==> config.mk <==
export PLATFORM = asap7
export DESIGN_NAME = i2c_ram_arbiter_flat
export DESIGN_NICKNAME = d
export VERILOG_FILES = /design/src/rtl/i2c_ram_arbiter_if.sv /design/src/rtl/i2c_ram_arbiter.sv /design/src/flat_wrapper.sv
export SDC_FILE = /design/constraint.sdc
export NUM_CORES = 1
export LEC_CHECK = 0
export BUFFER_PORTS_ARGS = -buffer_cell BUFx2_ASAP7_75t_R
export CAP_MARGIN = 5
export CORE_ASPECT_RATIO = 0.9
export CORE_MARGIN = 3
export CORE_UTILIZATION = 51
export CORNER = WC
export CTS_CLUSTER_DIAMETER = 30
export DETAILED_ROUTE_END_ITERATION = 8
export GPL_TIMING_DRIVEN = 0
export PLACE_DENSITY = 0.84
export SETUP_SLACK_MARGIN = 5.0
export SYNTH_ARGS = -nofsm -noshare
export SYNTH_HDL_FRONTEND = slang
export SYNTH_SLANG_ARGS = --single-unit
==> constraint.sdc <==
# times in ps, capacitances in fF
create_clock -name clk -period 490 [get_ports clk]
set_clock_uncertainty 5 [all_clocks]
set_input_delay 24.5 -clock clk [delete_from_list [all_inputs] [get_ports clk]]
set_output_delay 24.5 -clock clk [all_outputs]
set_load 5 [all_outputs]
==> src/rtl/i2c_ram_arbiter_if.sv <==
// Bus bundle between the two requesters (A: I2C slave, B: local host), the arbiter and the RAM.
// master = requester/RAM side, slave = arbiter side.
interface i2c_ram_arbiter_if;
    logic       a_req;
    logic       a_we;
    logic [7:0] a_addr;
    logic [7:0] a_wdata;
    logic       a_gnt;
    logic [7:0] a_rdata;
    logic       a_rvalid;
    logic       a_err;

    logic       b_req;
    logic       b_we;
    logic [7:0] b_addr;
    logic [7:0] b_wdata;
    logic       b_gnt;
    logic [7:0] b_rdata;
    logic       b_rvalid;

    logic       ram_en;
    logic       ram_we;
    logic [7:0] ram_addr;
    logic [7:0] ram_wdata;
    logic [7:0] ram_rdata;

    modport master (
        output a_req, a_we, a_addr, a_wdata,
        input  a_gnt, a_rdata, a_rvalid, a_err,
        output b_req, b_we, b_addr, b_wdata,
        input  b_gnt, b_rdata, b_rvalid,
        input  ram_en, ram_we, ram_addr, ram_wdata,
        output ram_rdata
    );

    modport slave (
        input  a_req, a_we, a_addr, a_wdata,
        output a_gnt, a_rdata, a_rvalid, a_err,
        input  b_req, b_we, b_addr, b_wdata,
        output b_gnt, b_rdata, b_rvalid,
        output ram_en, ram_we, ram_addr, ram_wdata,
        input  ram_rdata
    );
endinterface

==> src/rtl/i2c_ram_arbiter.sv <==
// Two-port round-robin arbiter in front of a single-port RAM, with an optional
// write-protected upper address window for port A.
module i2c_ram_arbiter #(
    parameter logic [7:0] PROT_BASE = 8'hF0,
    parameter int         PROT_EN   = 1
) (
    input  logic               clk,
    input  logic               reset,
    i2c_ram_arbiter_if.slave   bus
);
    typedef enum logic [1:0] {
        IDLE   = 2'd0,
        ISSUE  = 2'd1,
        RDWAIT = 2'd2
    } state_t;

    state_t     state_q, state_d;
    logic       sel_b_q, sel_b_d;     // port being serviced: 0 = A, 1 = B
    logic       last_b_q, last_b_d;   // port granted most recently
    logic       we_q, we_d;
    logic [7:0] addr_q, addr_d;
    logic [7:0] wdata_q, wdata_d;
    logic [7:0] a_rdata_q, a_rdata_d;
    logic [7:0] b_rdata_q, b_rdata_d;
    logic       pick_b;
    logic       prot_hit;

    always_ff @(posedge clk) begin
        if (reset) begin
            state_q   <= IDLE;
            sel_b_q   <= 1'b0;
            last_b_q  <= 1'b1;
            we_q      <= 1'b0;
            addr_q    <= 8'h00;
            wdata_q   <= 8'h00;
            a_rdata_q <= 8'h00;
            b_rdata_q <= 8'h00;
        end else begin
            state_q   <= state_d;
            sel_b_q   <= sel_b_d;
            last_b_q  <= last_b_d;
            we_q      <= we_d;
            addr_q    <= addr_d;
            wdata_q   <= wdata_d;
            a_rdata_q <= a_rdata_d;
            b_rdata_q <= b_rdata_d;
        end
    end

    always_comb begin
        state_d   = state_q;
        sel_b_d   = sel_b_q;
        last_b_d  = last_b_q;
        we_d      = we_q;
        addr_d    = addr_q;
        wdata_d   = wdata_q;
        a_rdata_d = a_rdata_q;
        b_rdata_d = b_rdata_q;

        bus.ram_en    = 1'b0;
        bus.ram_we    = 1'b0;
        bus.ram_addr  = addr_q;
        bus.ram_wdata = wdata_q;
        bus.a_gnt     = 1'b0;
        bus.a_rvalid  = 1'b0;
        bus.a_err     = 1'b0;
        bus.a_rdata   = a_rdata_q;
        bus.b_gnt     = 1'b0;
        bus.b_rvalid  = 1'b0;
        bus.b_rdata   = b_rdata_q;

        // B wins only if A is absent or A was the last one served
        pick_b   = bus.b_req & (~bus.a_req | ~last_b_q);
        prot_hit = (PROT_EN != 0) && !sel_b_q && we_q && (addr_q >= PROT_BASE);

        case (state_q)
            IDLE: begin
                if (bus.a_req || bus.b_req) begin
                    sel_b_d = pick_b;
                    we_d    = pick_b ? bus.b_we    : bus.a_we;
                    addr_d  = pick_b ? bus.b_addr  : bus.a_addr;
                    wdata_d = pick_b ? bus.b_wdata : bus.a_wdata;
                    state_d = ISSUE;
                end
            end
            ISSUE: begin
                // a dropped protected write still counts as a grant for fairness
                last_b_d      = sel_b_q;
                bus.ram_en    = ~prot_hit;
                bus.ram_we    = we_q & ~prot_hit;
                bus.a_gnt     = ~sel_b_q;
                bus.b_gnt     = sel_b_q;
                bus.a_err     = prot_hit;
                state_d       = we_q ? IDLE : RDWAIT;
            end
            RDWAIT: begin
                // data is forwarded in the rvalid cycle and registered for later
                if (sel_b_q) begin
                    b_rdata_d    = bus.ram_rdata;
                    bus.b_rdata  = bus.ram_rdata;
                    bus.b_rvalid = 1'b1;
                end else begin
                    a_rdata_d    = bus.ram_rdata;
                    bus.a_rdata  = bus.ram_rdata;
                    bus.a_rvalid = 1'b1;
                end
                state_d = IDLE;
            end
            default: state_d = IDLE;
        endcase

        // an access interrupted by reset must not be seen at all
        if (reset) begin
            bus.ram_en   = 1'b0;
            bus.ram_we   = 1'b0;
            bus.a_gnt    = 1'b0;
            bus.a_rvalid = 1'b0;
            bus.a_err    = 1'b0;
            bus.b_gnt    = 1'b0;
            bus.b_rvalid = 1'b0;
            bus.a_rdata  = a_rdata_q;
            bus.b_rdata  = b_rdata_q;
        end
    end
endmodule
==> src/flat_wrapper.sv <==
// flat-port wrapper written by rule: the top's interface ports become plain ports
module i2c_ram_arbiter_flat 
#(
    parameter logic [7:0] PROT_BASE = 8'hF0,
    parameter int         PROT_EN   = 1
)
  (clk, reset, bus_a_req, bus_a_we, bus_a_addr, bus_a_wdata, bus_a_gnt, bus_a_rdata, bus_a_rvalid, bus_a_err, bus_b_req, bus_b_we, bus_b_addr, bus_b_wdata, bus_b_gnt, bus_b_rdata, bus_b_rvalid, bus_ram_en, bus_ram_we, bus_ram_addr, bus_ram_wdata, bus_ram_rdata);
  i2c_ram_arbiter_if bus_i ();
  input  logic clk;
  input  logic reset;
  input wire logic [$bits(bus_i.a_req)-1:0] bus_a_req;
  input wire logic [$bits(bus_i.a_we)-1:0] bus_a_we;
  input wire logic [$bits(bus_i.a_addr)-1:0] bus_a_addr;
  input wire logic [$bits(bus_i.a_wdata)-1:0] bus_a_wdata;
  output wire logic [$bits(bus_i.a_gnt)-1:0] bus_a_gnt;
  output wire logic [$bits(bus_i.a_rdata)-1:0] bus_a_rdata;
  output wire logic [$bits(bus_i.a_rvalid)-1:0] bus_a_rvalid;
  output wire logic [$bits(bus_i.a_err)-1:0] bus_a_err;
  input wire logic [$bits(bus_i.b_req)-1:0] bus_b_req;
  input wire logic [$bits(bus_i.b_we)-1:0] bus_b_we;
  input wire logic [$bits(bus_i.b_addr)-1:0] bus_b_addr;
  input wire logic [$bits(bus_i.b_wdata)-1:0] bus_b_wdata;
  output wire logic [$bits(bus_i.b_gnt)-1:0] bus_b_gnt;
  output wire logic [$bits(bus_i.b_rdata)-1:0] bus_b_rdata;
  output wire logic [$bits(bus_i.b_rvalid)-1:0] bus_b_rvalid;
  output wire logic [$bits(bus_i.ram_en)-1:0] bus_ram_en;
  output wire logic [$bits(bus_i.ram_we)-1:0] bus_ram_we;
  output wire logic [$bits(bus_i.ram_addr)-1:0] bus_ram_addr;
  output wire logic [$bits(bus_i.ram_wdata)-1:0] bus_ram_wdata;
  input wire logic [$bits(bus_i.ram_rdata)-1:0] bus_ram_rdata;
  assign bus_i.a_req = bus_a_req;
  assign bus_i.a_we = bus_a_we;
  assign bus_i.a_addr = bus_a_addr;
  assign bus_i.a_wdata = bus_a_wdata;
  assign bus_a_gnt = bus_i.a_gnt;
  assign bus_a_rdata = bus_i.a_rdata;
  assign bus_a_rvalid = bus_i.a_rvalid;
  assign bus_a_err = bus_i.a_err;
  assign bus_i.b_req = bus_b_req;
  assign bus_i.b_we = bus_b_we;
  assign bus_i.b_addr = bus_b_addr;
  assign bus_i.b_wdata = bus_b_wdata;
  assign bus_b_gnt = bus_i.b_gnt;
  assign bus_b_rdata = bus_i.b_rdata;
  assign bus_b_rvalid = bus_i.b_rvalid;
  assign bus_ram_en = bus_i.ram_en;
  assign bus_ram_we = bus_i.ram_we;
  assign bus_ram_addr = bus_i.ram_addr;
  assign bus_ram_wdata = bus_i.ram_wdata;
  assign bus_i.ram_rdata = bus_ram_rdata;
  i2c_ram_arbiter #(.PROT_BASE(PROT_BASE), .PROT_EN(PROT_EN)) u_core (.clk(clk), .reset(reset), .bus(bus_i));
endmodule
==> results of run 1 <==
## routing by layer
| metal | global-route usage | part of all wire |
|---|---|---|
| M7 | 0 | 0 |
| M6 | 0 | 0 |
| M5 | 0.0303 | 0.086 |
| M4 | 0.0491 | 0.20 |
| M3 | 0.0839 | 0.40 |
| M2 | 0.0869 | 0.32 |
## metrics by stage
step / std cells / cell area, um^2 / power, mW / utilization
after global placement: 398 / 38.7 / 0.146 / 0.675
final: 425 / 40.9 / 0.182 / 0.715
after global routing: 425 / 40.9 / 0.188 / 0.715
after detailed placement: 398 / 38.7 / 0.147 / 0.675
after CTS: 418 / 40.2 / 0.182 / 0.701
after floorplan: 262 / 31.0 / 0.131 / -
## registers in the layout (all words and copies together), names as in the netlist
| signal | cells |
|---|---|
| u_core.b_rdata_q | 8 |
| u_core.bus.ram_addr | 8 |
| u_core.a_rdata_q | 8 |
| u_core.we_q | 1 |
| u_core.last_b_q | 1 |
| u_core.sel_b_q | 1 |
| u_core.bus.ram_wdata | 8 |
| u_core.state_q | 2 |
## power by group
part	total [mW]	internal [mW]	switching (mW)
clock network	0.0361	0.0133	0.0228
logic	0.0640	0.0343	0.0293
registers	0.0815	0.0775	0.00390
## synth_stat cells, drive strengths merged
library cell / instances / area [um^2]
INV: 40 / 1.90
OAI21: 2 / 0.233
AND3: 2 / 0.175
AO21: 18 / 1.57
BUF: 45 / 4.71
NAND2: 17 / 1.49
AO32: 17 / 1.98
OA21: 17 / 1.74
OR2: 16 / 1.40
DFFHQN: 37 / 10.8
AND2: 22 / 1.92
NOR2: 3 / 0.262
OA211: 17 / 1.98
OR3: 6 / 0.525
OR4: 3 / 0.335
## worst max-delay path: cells and delay by family (launching register included)
family                 cells  cell delay (ps)
AO/OA/AOI/OAI              1               25
flip-flops                 1               99
AND/OR/NAND/NOR            2              118
buffers and inverters      3              119
## repair_timing
| item | in CTS | in global routing |
|---|---|---|
| resized for setup | 0 | 8 |
| pin swaps | 0 | 2 |
| setup buffers | 2 | 6 |
| setup endpoints to repair | 16 | 16 |
| hold buffers | 10 | 1 |
| hold endpoints to repair | 18 | 1 |
## final cells by class
class / count / share of cell area
multi-input cells: 140 / 0.333
flip-flops and latches: 37 / 0.264
repair buffers: 103 / 0.190
plain buffers: 45 / 0.115
inverters: 40 / 0.0467
well taps: 52 / 0.0371
clock buffers: 7 / 0.0135
clock inverters: 1 / 0.00178
## worst paths after layout
path	slack [ps]	endpoint	depth (start not counted)	startpoint
setup reg to reg	76	u_core.bus.ram_wdata[7]$_SDFFE_PP0P_	8	u_core.state_q[1]$_SDFFE_PP0P_
setup / recovery	17	bus_b_rdata[4]	6	u_core.sel_b_q$_SDFFE_PP0P_
hold / removal	21	u_core.a_rdata_q[4]$_SDFF_PP0_	4	bus_ram_rdata[4]
hold reg to reg	95	u_core.state_q[1]$_SDFFE_PP0P_	1	u_core.we_q$_SDFFE_PP0P_
## logic make-up after synthesis
| logic type | Yosys count | synth area share |
|---|---|---|
| buffers and inverters | 85 | 0.213 |
| AOI/OAI and AO/OA | 71 | 0.242 |
| and+or+nand+nor | 69 | 0.197 |
| DFF | 37 | 0.348 |
==> flow_metrics.env, run 1 <==
export IMPL_status="finished clean"
export IMPL_dpl_worst_slack_ps=94.1
export IMPL_synth_seq_area_share=0.348
export IMPL_layout_drive_gt1_share=0.630
export IMPL_clkTransAtPathRegs_ps=55
export IMPL_avgSynthCellArea_um2=0.118
export IMPL_route_m3_wl_um=319
export IMPL_cp_cell_sequence="BUFx3, OR4x2, BUFx6f, OR2x2, OA21x2, BUFx2"
export IMPL_drt_iter0_markers=86
export IMPL_cts_tree="done"
export IMPL_maxSlewHeadroom=0.712
export IMPL_clock_fmax_mhz=2110
export IMPL_setup_violations=0
export IMPL_maxCapViolCount=0
export IMPL_cts_root_buffer="BUFx2"
export IMPL_grt_pass1_wl_mm=1.19
export IMPL_critPathMaxFanout=7
export IMPL_die_w_um=14.2
export IMPL_fill_cells=309
export IMPL_dr_pass1_iters=4
export IMPL_leakage_nw=609
export IMPL_seqCellArea_um2=10.8
export IMPL_ant_nets=0
export IMPL_drt_total_wl_um=793
export IMPL_numCtsBuffers=5
export IMPL_fin_crit_sh=0.965
export IMPL_boundaryPins=85
export IMPL_ys_warn_count=1
export IMPL_port_buffers=84
export IMPL_synth_cells=262
export IMPL_drcViolationCount=0
export IMPL_synth_seq_cells=37
export IMPL_vias_per_cell=5.82
export IMPL_fin_nets=418
export IMPL_critPathCaptureType="primary output"
export IMPL_clk_latency_ps=79
export IMPL_clock_sinks=37
export IMPL_critical_path_class="flip-flop to primary output"
export IMPL_fin_tns_setup_ps=0
export IMPL_tightest_slew_ps=92.3
export IMPL_slowest_delay_ps=99
export IMPL_drv_slew=0
export IMPL_hold_viol_final=0
export IMPL_grt_usage=0.0501
export IMPL_start_kind="flip-flop"
export IMPL_diodes=0
export IMPL_dr_wl_m4_um=155
export IMPL_grt_remaining_overflow=0
export IMPL_holdWs_ps=21.3
export IMPL_power_density_nw_per_um2=4440
export IMPL_wl_m2_um=250
export IMPL_rsz0062_at_grt="false"
export IMPL_netlist_area_um2=31.0
export IMPL_die_area_um2=190
export IMPL_clk_path_buf_depth=2
export IMPL_crit_slowest_cell="DFFHQNx1"
export IMPL_fin_crit_ps=473
export IMPL_area_growth_pct=32.0
export IMPL_finalWorstSetupSlack_ps=17.2
export IMPL_arrival_ps=443
export IMPL_coreArea_um2=57.2
export IMPL_peakVddDrop_uv=1270
export IMPL_hpwl_um=648
export IMPL_vias=2472
export IMPL_grt_pass1_vias=2365
export IMPL_synth_cell_type_count=21
export IMPL_final_common_cell="BUFx2"
export IMPL_h_tree_depth=2
export IMPL_layout_common_cells="BUFx2, DFFHQNx1, INVx1"
export IMPL_place_congestion=0.514
export IMPL_multi_input_area_um2=13.6
export IMPL_cp_required_ps=461
export IMPL_grt_max_degree=12
export IMPL_placementRows=26
export IMPL_hold_path_class="input port to flip-flop"
export IMPL_syn_nets=308
export IMPL_start_util=0.542
export IMPL_die_h_um=13.4
export IMPL_wl_per_cell_um=1.87
No activity file was read; power rests on OpenSTA's default activity.
==> inputs of run 2 (changes only) <==
- CORE_UTILIZATION: 51 -> 53
- CTS_BUF_LIST: unset -> BUFx4_ASAP7_75t_R BUFx8_ASAP7_75t_R
- PLACE_DENSITY: 0.84 -> 0.87
==> flow_metrics.env, run 2 (synthesis gave the netlist of run 1 again) <==
export IMPL_maxCapViolCount=0
export IMPL_drcViolationCount=0
export IMPL_coreArea_um2=53.9
export IMPL_slowest_delay_ps=101
export IMPL_peakVddDrop_uv=1440
export IMPL_power_density_nw_per_um2=4700
export IMPL_fin_total_pwr_mw=0.191
export IMPL_cts_root_buffer="BUFx4"
export IMPL_place_congestion=0.534
export IMPL_grt_pass1_vias=2388
export IMPL_final_cells=419
export IMPL_start_util=0.575
export IMPL_finalWorstSetupSlack_ps=17.2
export IMPL_clock_fmax_mhz=2110
export IMPL_ant_nets=0
export IMPL_numCtsBuffers=5
export IMPL_fin_nets=414
export IMPL_die_h_um=13.3
export IMPL_tightest_slew_ps=91.1
export IMPL_wl_per_cell_um=1.99
export IMPL_pwr_share_clk=0.238
export IMPL_dp_cells=396
export IMPL_reg2reg_slack_ps=76
export IMPL_final_common_cell="BUFx2"
export IMPL_clkTransAtPathRegs_ps=35
export IMPL_final_core_util=0.754
export IMPL_diodes=0
export IMPL_power_internal_mw=0.133
export IMPL_rsz0062_at_grt="false"
export IMPL_status="finished clean"
export IMPL_grt_usage=0.0535
export IMPL_critPathMaxFanout=6
export IMPL_hold_viol_final=0
export IMPL_hpwl_um=668
export IMPL_crit_slowest_cell="DFFHQNx1"
export IMPL_power_frac_comb=0.334
export IMPL_arrival_ps=443
export IMPL_power_switching_mw=0.0578
export IMPL_drv_slew=0
export IMPL_maxSlewHeadroom=0.715
export IMPL_boundaryPins=85
export IMPL_die_area_um2=186
export IMPL_clk_latency_ps=80
export IMPL_fin_crit_sh=0.965
export IMPL_fin_area_um2=40.7
export IMPL_port_buffers=84
export IMPL_vias=2494
export IMPL_vias_per_cell=5.95
export IMPL_placementRows=25
export IMPL_clk_path_buf_depth=2
export IMPL_area_growth_pct=31.2
export IMPL_clock_sinks=37
export IMPL_grt_max_degree=13
export IMPL_h_tree_depth=2
export IMPL_seqPwrFrac=0.428
export IMPL_die_w_um=14.1
export IMPL_hold_path_class="input port to flip-flop"
export IMPL_grt_pass1_wl_mm=1.25
export IMPL_drt_iter0_markers=51
export IMPL_fin_tns_setup_ps=0
export IMPL_cts_tree="done"
export IMPL_dpl_worst_slack_ps=90.9
export IMPL_sw_frac_of_total=0.302
export IMPL_setup_violations=0
export IMPL_grt_remaining_overflow=0
export IMPL_critPathCaptureType="primary output"
export IMPL_placed_area_um2=38.6
export IMPL_fill_cells=277
export IMPL_dr_pass1_iters=2
export IMPL_cp_cell_sequence="INVx2, OR4x2, BUFx6f, OR2x2, OA21x2, BUFx2"
export IMPL_start_kind="flip-flop"
export IMPL_leakage_nw=602
export IMPL_holdWs_ps=5.35
export IMPL_layout_drive_gt1_share=0.626
export IMPL_fin_crit_ps=473
export IMPL_critical_path_class="flip-flop to primary output"
export IMPL_layout_common_cells="BUFx2, DFFHQNx1, INVx1"
export IMPL_cp_required_ps=461
export IMPL_drt_total_wl_um=833
==> run 2: what timing repair did <==
item                                   4_1_cts  5_1_grt
cloned                                       0        0
pin swaps                                    1        0
gates resized for setup                      0        1
endpoints found under the hold margin       16        0
setup endpoints to repair                   16       16
hold buffers                                10        0
setup buffers                                3        2
==> run 2: power groups by stage <==
stage | clock network (mW) | registers [mW] | logic [mW]
after floorplan | 0 | 0.0842 | 0.0471
after global placement | 0 | 0.0847 | 0.0615
after detailed placement | 0 | 0.0847 | 0.0621
after CTS | 0.0454 | 0.0820 | 0.0640
after global routing | 0.0480 | 0.0822 | 0.0669
final | 0.0455 | 0.0819 | 0.0640
==> run 2: worst paths after layout <==
check,from,cells past startpoint,endpoint
setup / recovery,u_core.sel_b_q$_SDFFE_PP0P_,6,bus_a_rdata[0]
hold / removal,reset,3,u_core.last_b_q$_SDFFE_PP1P_
setup reg to reg,u_core.state_q[1]$_SDFFE_PP0P_,8,u_core.bus.ram_wdata[7]$_SDFFE_PP0P_
hold reg to reg,u_core.we_q$_SDFFE_PP0P_,1,u_core.state_q[1]$_SDFFE_PP0P_
==> run 2: critical path: cells and delay by family, from the launching register on <==
kind                   cells  cell delay [ps]
flip-flops                 1              101
AO/OA/AOI/OAI              1               25
buffers and inverters      3              111
AND/OR/NAND/NOR            2              124
==> run 2: final cells by class <==
cell class	instances	area, um^2	share of cell area
Tap cell	50	1.46	0.0358
Sequential cell	37	10.8	0.265
Buffer	45	4.71	0.116
Inverter	40	1.91	0.0469
Clock buffer	6	0.685	0.0168
Multi-Input combinational cell	140	13.6	0.335
Clock inverter	2	0.160	0.00394
Timing Repair Buffer	99	7.36	0.181
==> run 2: metal layers <==
metal  global-route usage  wire [um]  vias up
M1                      -          -     1048
M2                 0.0913        259     1240
M3                 0.0869        319      156
M4                 0.0556        167       50
M5                 0.0349         85        0
M6                      0          0        0
M7                      0          0        -
